<file path="config.mk">
export PLATFORM = ihp-sg13g2
export DESIGN_NAME = instr_sequencer
export DESIGN_NICKNAME = d
export VERILOG_FILES = /design/src/rtl/instr_sequencer_pkg.sv /design/src/rtl/instr_dec.sv /design/src/rtl/instr_sequencer.sv
export SDC_FILE = /design/constraint.sdc
export NUM_CORES = 1
export LEC_CHECK = 0
export ABC_AREA = 1
export ABC_CLOCK_PERIOD_IN_PS = 1000
export BUFFER_PORTS_ARGS = -buffer_cell sg13g2_buf_2
export CORE_MARGIN = 22
export CORE_UTILIZATION = 40
export DETAILED_ROUTE_END_ITERATION = 10
export PLACE_DENSITY = 0.85
export RECOVER_POWER = 100
export SLEW_MARGIN = 20
export SYNTH_ARGS = -nofsm -noshare
export SYNTH_HDL_FRONTEND = slang
export SYNTH_SLANG_ARGS = --single-unit
</file>
<file path="constraint.sdc">
create_clock -name clk -period 1 [get_ports clk]
set_input_delay 0 -clock clk [delete_from_list [all_inputs] [get_ports clk]]
set_output_delay 0 -clock clk [all_outputs]
set_load 0.05 [all_outputs]
</file>
<file path="src/rtl/instr_sequencer_pkg.sv">
// instr_sequencer_pkg: shared encodings for the instruction sequencer
package instr_sequencer_pkg;
  localparam logic [2:0] OPC_MOV = 3'b110;
  localparam logic [2:0] OPC_ALU = 3'b101;
  localparam logic [1:0] OP_MOVI = 2'b10;
  localparam logic [1:0] OP_MOVR = 2'b00;
  localparam logic [1:0] ALU_ADD = 2'b00;
  localparam logic [1:0] VSEL_IMM8 = 2'b01;
  localparam logic [1:0] VSEL_C = 2'b11;
  typedef enum logic [2:0] {
    S_WAIT, S_DECODE, S_GET_A, S_GET_B, S_ALU, S_WR_REG, S_WR_IMM
  } state_e;
  typedef enum logic [2:0] {
    K_MOVI, K_MOVR, K_ADD, K_CMP, K_AND, K_MVN, K_ILL
  } kind_e;
endpackage

</file>
<file path="src/rtl/instr_dec.sv">
// instr_dec: splits the instruction register into fields, sign-extends immediates, classifies the opcode
module instr_dec
  import instr_sequencer_pkg::*;
#(
  parameter int WIDTH = 16
) (
  input  logic [WIDTH-1:0] ir,
  output logic [2:0]       rn,
  output logic [2:0]       rd,
  output logic [2:0]       rm,
  output logic [1:0]       sh,
  output logic [1:0]       op,
  output logic [WIDTH-1:0] sximm8,
  output logic [WIDTH-1:0] sximm5,
  output kind_e            kind
);
  assign rn = ir[10:8];
  assign rd = ir[7:5];
  assign sh = ir[4:3];
  assign rm = ir[2:0];
  assign op = ir[12:11];
  assign sximm8 = {{(WIDTH-8){ir[7]}}, ir[7:0]};
  assign sximm5 = {{(WIDTH-5){ir[4]}}, ir[4:0]};
  // Anything outside the MOV/ALU opcode groups, or MOV with op 01/11, is illegal.
  always_comb
    kind = (ir[15:13] == OPC_MOV) ? (op == OP_MOVI ? K_MOVI : op == OP_MOVR ? K_MOVR : K_ILL)
         : (ir[15:13] == OPC_ALU) ? (op == 2'b00 ? K_ADD : op == 2'b01 ? K_CMP : op == 2'b10 ? K_AND : K_MVN)
         : K_ILL;
endmodule

</file>
<file path="src/rtl/instr_sequencer.sv">
// instr_sequencer: instruction register plus Moore FSM driving the datapath controls
module instr_sequencer
  import instr_sequencer_pkg::*;
#(
  parameter int WIDTH = 16
) (
  input  logic             clk,
  input  logic             reset,
  input  logic             load,
  input  logic             s,
  input  logic [WIDTH-1:0] in,
  output logic             w,
  output logic             err,
  output logic [2:0]       readnum,
  output logic [2:0]       writenum,
  output logic             write,
  output logic [1:0]       vsel,
  output logic             loada,
  output logic             loadb,
  output logic             loadc,
  output logic             loads,
  output logic             asel,
  output logic             bsel,
  output logic [1:0]       shift,
  output logic [1:0]       ALUop,
  output logic [WIDTH-1:0] sximm8,
  output logic [WIDTH-1:0] sximm5
);
  state_e state_q, state_d;
  logic [WIDTH-1:0] ir_q, ir_d;
  logic err_q, err_d;
  logic [2:0] rn, rd, rm;
  logic [1:0] op;
  kind_e kind;

  instr_dec #(.WIDTH(WIDTH)) u_dec (
    .ir(ir_q), .rn(rn), .rd(rd), .rm(rm), .sh(shift), .op(op),
    .sximm8(sximm8), .sximm5(sximm5), .kind(kind)
  );

  assign err = err_q;
  assign bsel = 1'b0;

  // Next state, IR/err updates and Moore output decode; everything defaults to idle.
  always_comb begin
    state_d = state_q;
    ir_d = ir_q;
    err_d = err_q;
    w = 1'b0;
    readnum = 3'd0;
    writenum = 3'd0;
    write = 1'b0;
    vsel = 2'b00;
    loada = 1'b0;
    loadb = 1'b0;
    loadc = 1'b0;
    loads = 1'b0;
    asel = 1'b0;
    ALUop = ALU_ADD;
    case (state_q)
      S_WAIT: begin
        w = 1'b1;
        if (load) ir_d = in;
        else if (s) begin
          state_d = S_DECODE;
          err_d = 1'b0;
        end
      end
      S_DECODE: begin
        state_d = kind == K_MOVI ? S_WR_IMM
                : (kind == K_ADD || kind == K_CMP || kind == K_AND) ? S_GET_A
                : (kind == K_MOVR || kind == K_MVN) ? S_GET_B
                : S_WAIT;
        err_d = kind == K_ILL;
      end
      S_GET_A: begin
        readnum = rn;
        loada = 1'b1;
        state_d = S_GET_B;
      end
      S_GET_B: begin
        readnum = rm;
        loadb = 1'b1;
        state_d = S_ALU;
      end
      S_ALU: begin
        asel = kind == K_MOVR || kind == K_MVN;
        ALUop = kind == K_MOVR ? ALU_ADD : op;
        loadc = 1'b1;
        loads = kind != K_MOVR;
        state_d = kind == K_CMP ? S_WAIT : S_WR_REG;
      end
      S_WR_REG: begin
        vsel = VSEL_C;
        writenum = rd;
        write = 1'b1;
        state_d = S_WAIT;
      end
      S_WR_IMM: begin
        vsel = VSEL_IMM8;
        writenum = rn;
        write = 1'b1;
        state_d = S_WAIT;
      end
      default: state_d = S_WAIT;
    endcase
  end

  // State, IR and sticky error registers; reset abandons any instruction in flight.
  always_ff @(posedge clk or posedge reset)
    if (reset) begin
      state_q <= S_WAIT;
      ir_q <= '0;
      err_q <= 1'b0;
    end else begin
      state_q <= state_d;
      ir_q <= ir_d;
      err_q <= err_d;
    end
endmodule
</file>
==> results.md <==
* Outcome: finished, final reports clean
* Mapped Nets at roughly 170
* Routed WL at approximately 5.3 mm
* Post-DRT Antenna Nets at 0
* Most frequent cells in the layout: buf_1, buf_2, dfrbpq_1
* Share of layout cells above drive strength 1 at between 30% and 40%
* Tapcells at 0
* Placed instance area at about 2500 µm²
* Clock Sinks at 20
* Ys Warns at 1
* Commonest non-fill, non-tap cell in the layout: buf_1
* Final setup viols at 0
* Worst Hold Depth at 2
* Hold Path Sink: ir_q[0]
* CP Capture Type: output pin
* Library cells used by synthesis at 19
* Chip height at 116 µm
* Setup crit start: state_q[1]
* Crit-path max cell delay at approximately 0.20 ns
* Core area at between 4000 and 5000 µm²
* Root Driver: buf_4
* Initial core utilization at 42.3%
* Final Util at 58.6%
* Post-Syn Instances at around 150
* Critical-path top delay cell: dfrbpq_2
* RePlAce Congestion at just under 0.6
* Htree depth at 2
* Synthesized area per cell at roughly 14 µm²
* Detailed Routing Iterations Pass 1 at 4
* I/O Buffers at about 70
* DRT Metal2 WL at between 3 and 4 mm
* Site Rows at 18
* Vias at between 1000 and 1500
* CTS max path bufs at 2
* Critical Path Fanout Max at 6
* Data required, critical path at 1.00 ns
* RR Startpoint: state_q[2]
* Overflow after GRT at 0
* Antenna violations before repair at 0
* Unrepaired setup endpoints after global routing: true
* Initial DRC count at 27
* Wirelength per Cell at 25.2 µm
* Metal3 WL at ~2.1 mm
* Hold Vio Cnt, Final at 0
* Sequential area share after synthesis at between 40% and 50%
* Max Cap Viol at 0
* PwrDens at between 1500 and 2000 nW/µm²
* Pins over their fanout limit at 0
* Worst min path class: in2reg
* WP data arrival at 0.94 ns
* Worst-Skew Late Latency at approximately 0.19 ns
* Crit Path Class: reg2out
* Antenna Cells at 0
* CTS tree: built
* #FFs+latches synth at 20
* Clk pin slew, worst setup/hold paths at about 0.04 ns
* R2R Path End: ir_q[14]
* Post-route DRC at 0
* R2R depth at 8
* Critical path's top delay family: buffers and inverters
* HP Start: in[0]
* Max Clock Freq at about 1.1 GHz
* Fin area at around 2900 µm²
* Vias in the first global route at 1027
* Final Cycle Share at 93.6%
* Buf/Inv on CP at 3
* Nets at 233
* Layout area overhead at 38.4%
* IO Pins at 73
* Die Wd at between 100 and 150 µm
* Cts bufs inserted at 5
* Tmin final at 0.936 ns
* Startpoint Class: register
* First-pass GRT wire length at just under 8 mm
* Die area at about 13000 µm²
* Post-DP HPWL at 4.20 mm
* Max Slew Vio Count at 0
* Post-Syn Area at approximately 2100 µm²
* Via density at 4.93
* Slew headroom at around nine tenths
* Skew final at roughly 0.0028 ns
* Peak supply drop at roughly 19 mV
* Wire length on Metal4 at roughly 49 µm
* Worst R2R Setup Slack at 0.08 ns
* Fill cells at between 200 and 300
* All-Layer GR Usage at about 5.4%
* LEAKAGE at about 0.14 µW
* Largest net degree at the start of global routing at 9
* Crit path cell chain: buf_8 > buf_1 > nand2_2 > o21ai_1 > buf_4
* Tightest Pin Transition at ~0.26 ns
## sequential cells by signal (all words and copies together) (netlist names)
register / flops
state_q: 3
ir_q: 16
err: 1
## worst register-to-register path, delay by kind of cell (launching register included)
family / cells / stage delay (ns)
buf+inv: 3 / 0.27
simple gates: 4 / 0.28
compound gates: 1 / 0.05
flops: 1 / 0.21
## power by group
part	total (µW)	switching (µW)	internal, µW
Clock	353	169	184
Combinational	2650	1960	681
Sequential	1780	189	1590
Total	4770	2320	2450
## repair_timing
action | CTS | global route
hold endpoints to repair | 8 | 3
resized for setup | 5 | 16
setup buffers | 4 | 2
hold buffers | 8 | 3
setup endpoints to repair | 12 | 16
pin swaps | 2 | 3
## cell families (layout without fill, tap and decap cells)
| logic type | after synthesis | in the layout | synth area share, % |
|---|---|---|---|
| mux | 10 | 10 | 8.81 |
| other cells | 1 | 1 | 0.352 |
| compound gates | 20 | 20 | 8.81 |
| simple gates | 40 | 40 | 15.8 |
| flops | 20 | 20 | 47.6 |
| buf+inv | 56 | 120 | 18.7 |
## layout make-up
type / count / area, µm² / share of cell area, %
clock buffer: 5 / 72.6 / 2.55
inverter: 18 / 103 / 3.63
multi-input combinational: 70 / 724 / 25.4
sequential: 20 / 985 / 34.6
tie: 1 / 7.26 / 0.255
timing repair buffer: 97 / 958 / 33.6
## Yosys cell counts, drive strengths merged
cell type	n	area share, %
a21oi	11	4.8
buf	38	14
dfrbpq	20	48
inv	18	4.8
mux2	10	8.8
nand2	16	6.0
nand2b	1	0.44
nand3	5	2.2
nand3b	1	0.62
nor2	13	4.8
nor2b	2	0.88
nor3	2	0.88
o21ai	9	4.0
tielo	1	0.35
## metal layers
| metal | track usage (%) | part of all wire [%] |
|---|---|---|
| Metal3 | 7.76 | 40 |
| Metal5 | 0 | 0 |
| Metal4 | 0.210 | 0.92 |
| Metal2 | 14.7 | 59 |
## through the flow
step / TNS (ns) / total power, µW / instances / hold slack, ns / worst slack [ns]
6_report: 0 / 4770 / 211 / 0.00853 / 0.0637
5_1_grt: -0.0446 / 5000 / 211 / 0.000550 / -0.0207
4_1_cts: 0 / 4870 / 206 / 0.0000165 / 0.0261
3_5_place_dp: 0 / 4470 / 189 / 0.178 / 0.0589
3_3_place_gp: 0 / 4420 / 189 / 0.176 / 0.142
2_1_floorplan: -0.655 / 3880 / 147 / 0.114 / -0.0917
## how the worst max path moves through the flow
stage / to / slack, ns / depth (start not counted)
after floorplan: asel / -0.09 / 4
after global placement: ir_q[12] / 0.14 / 8
after detailed placement: ir_q[14] / 0.06 / 8
after CTS: readnum[2] / 0.03 / 6
after global routing: writenum[2] / -0.02 / 5
final: readnum[1] / 0.06 / 5
No activity file was read; power rests on OpenSTA's default activity.
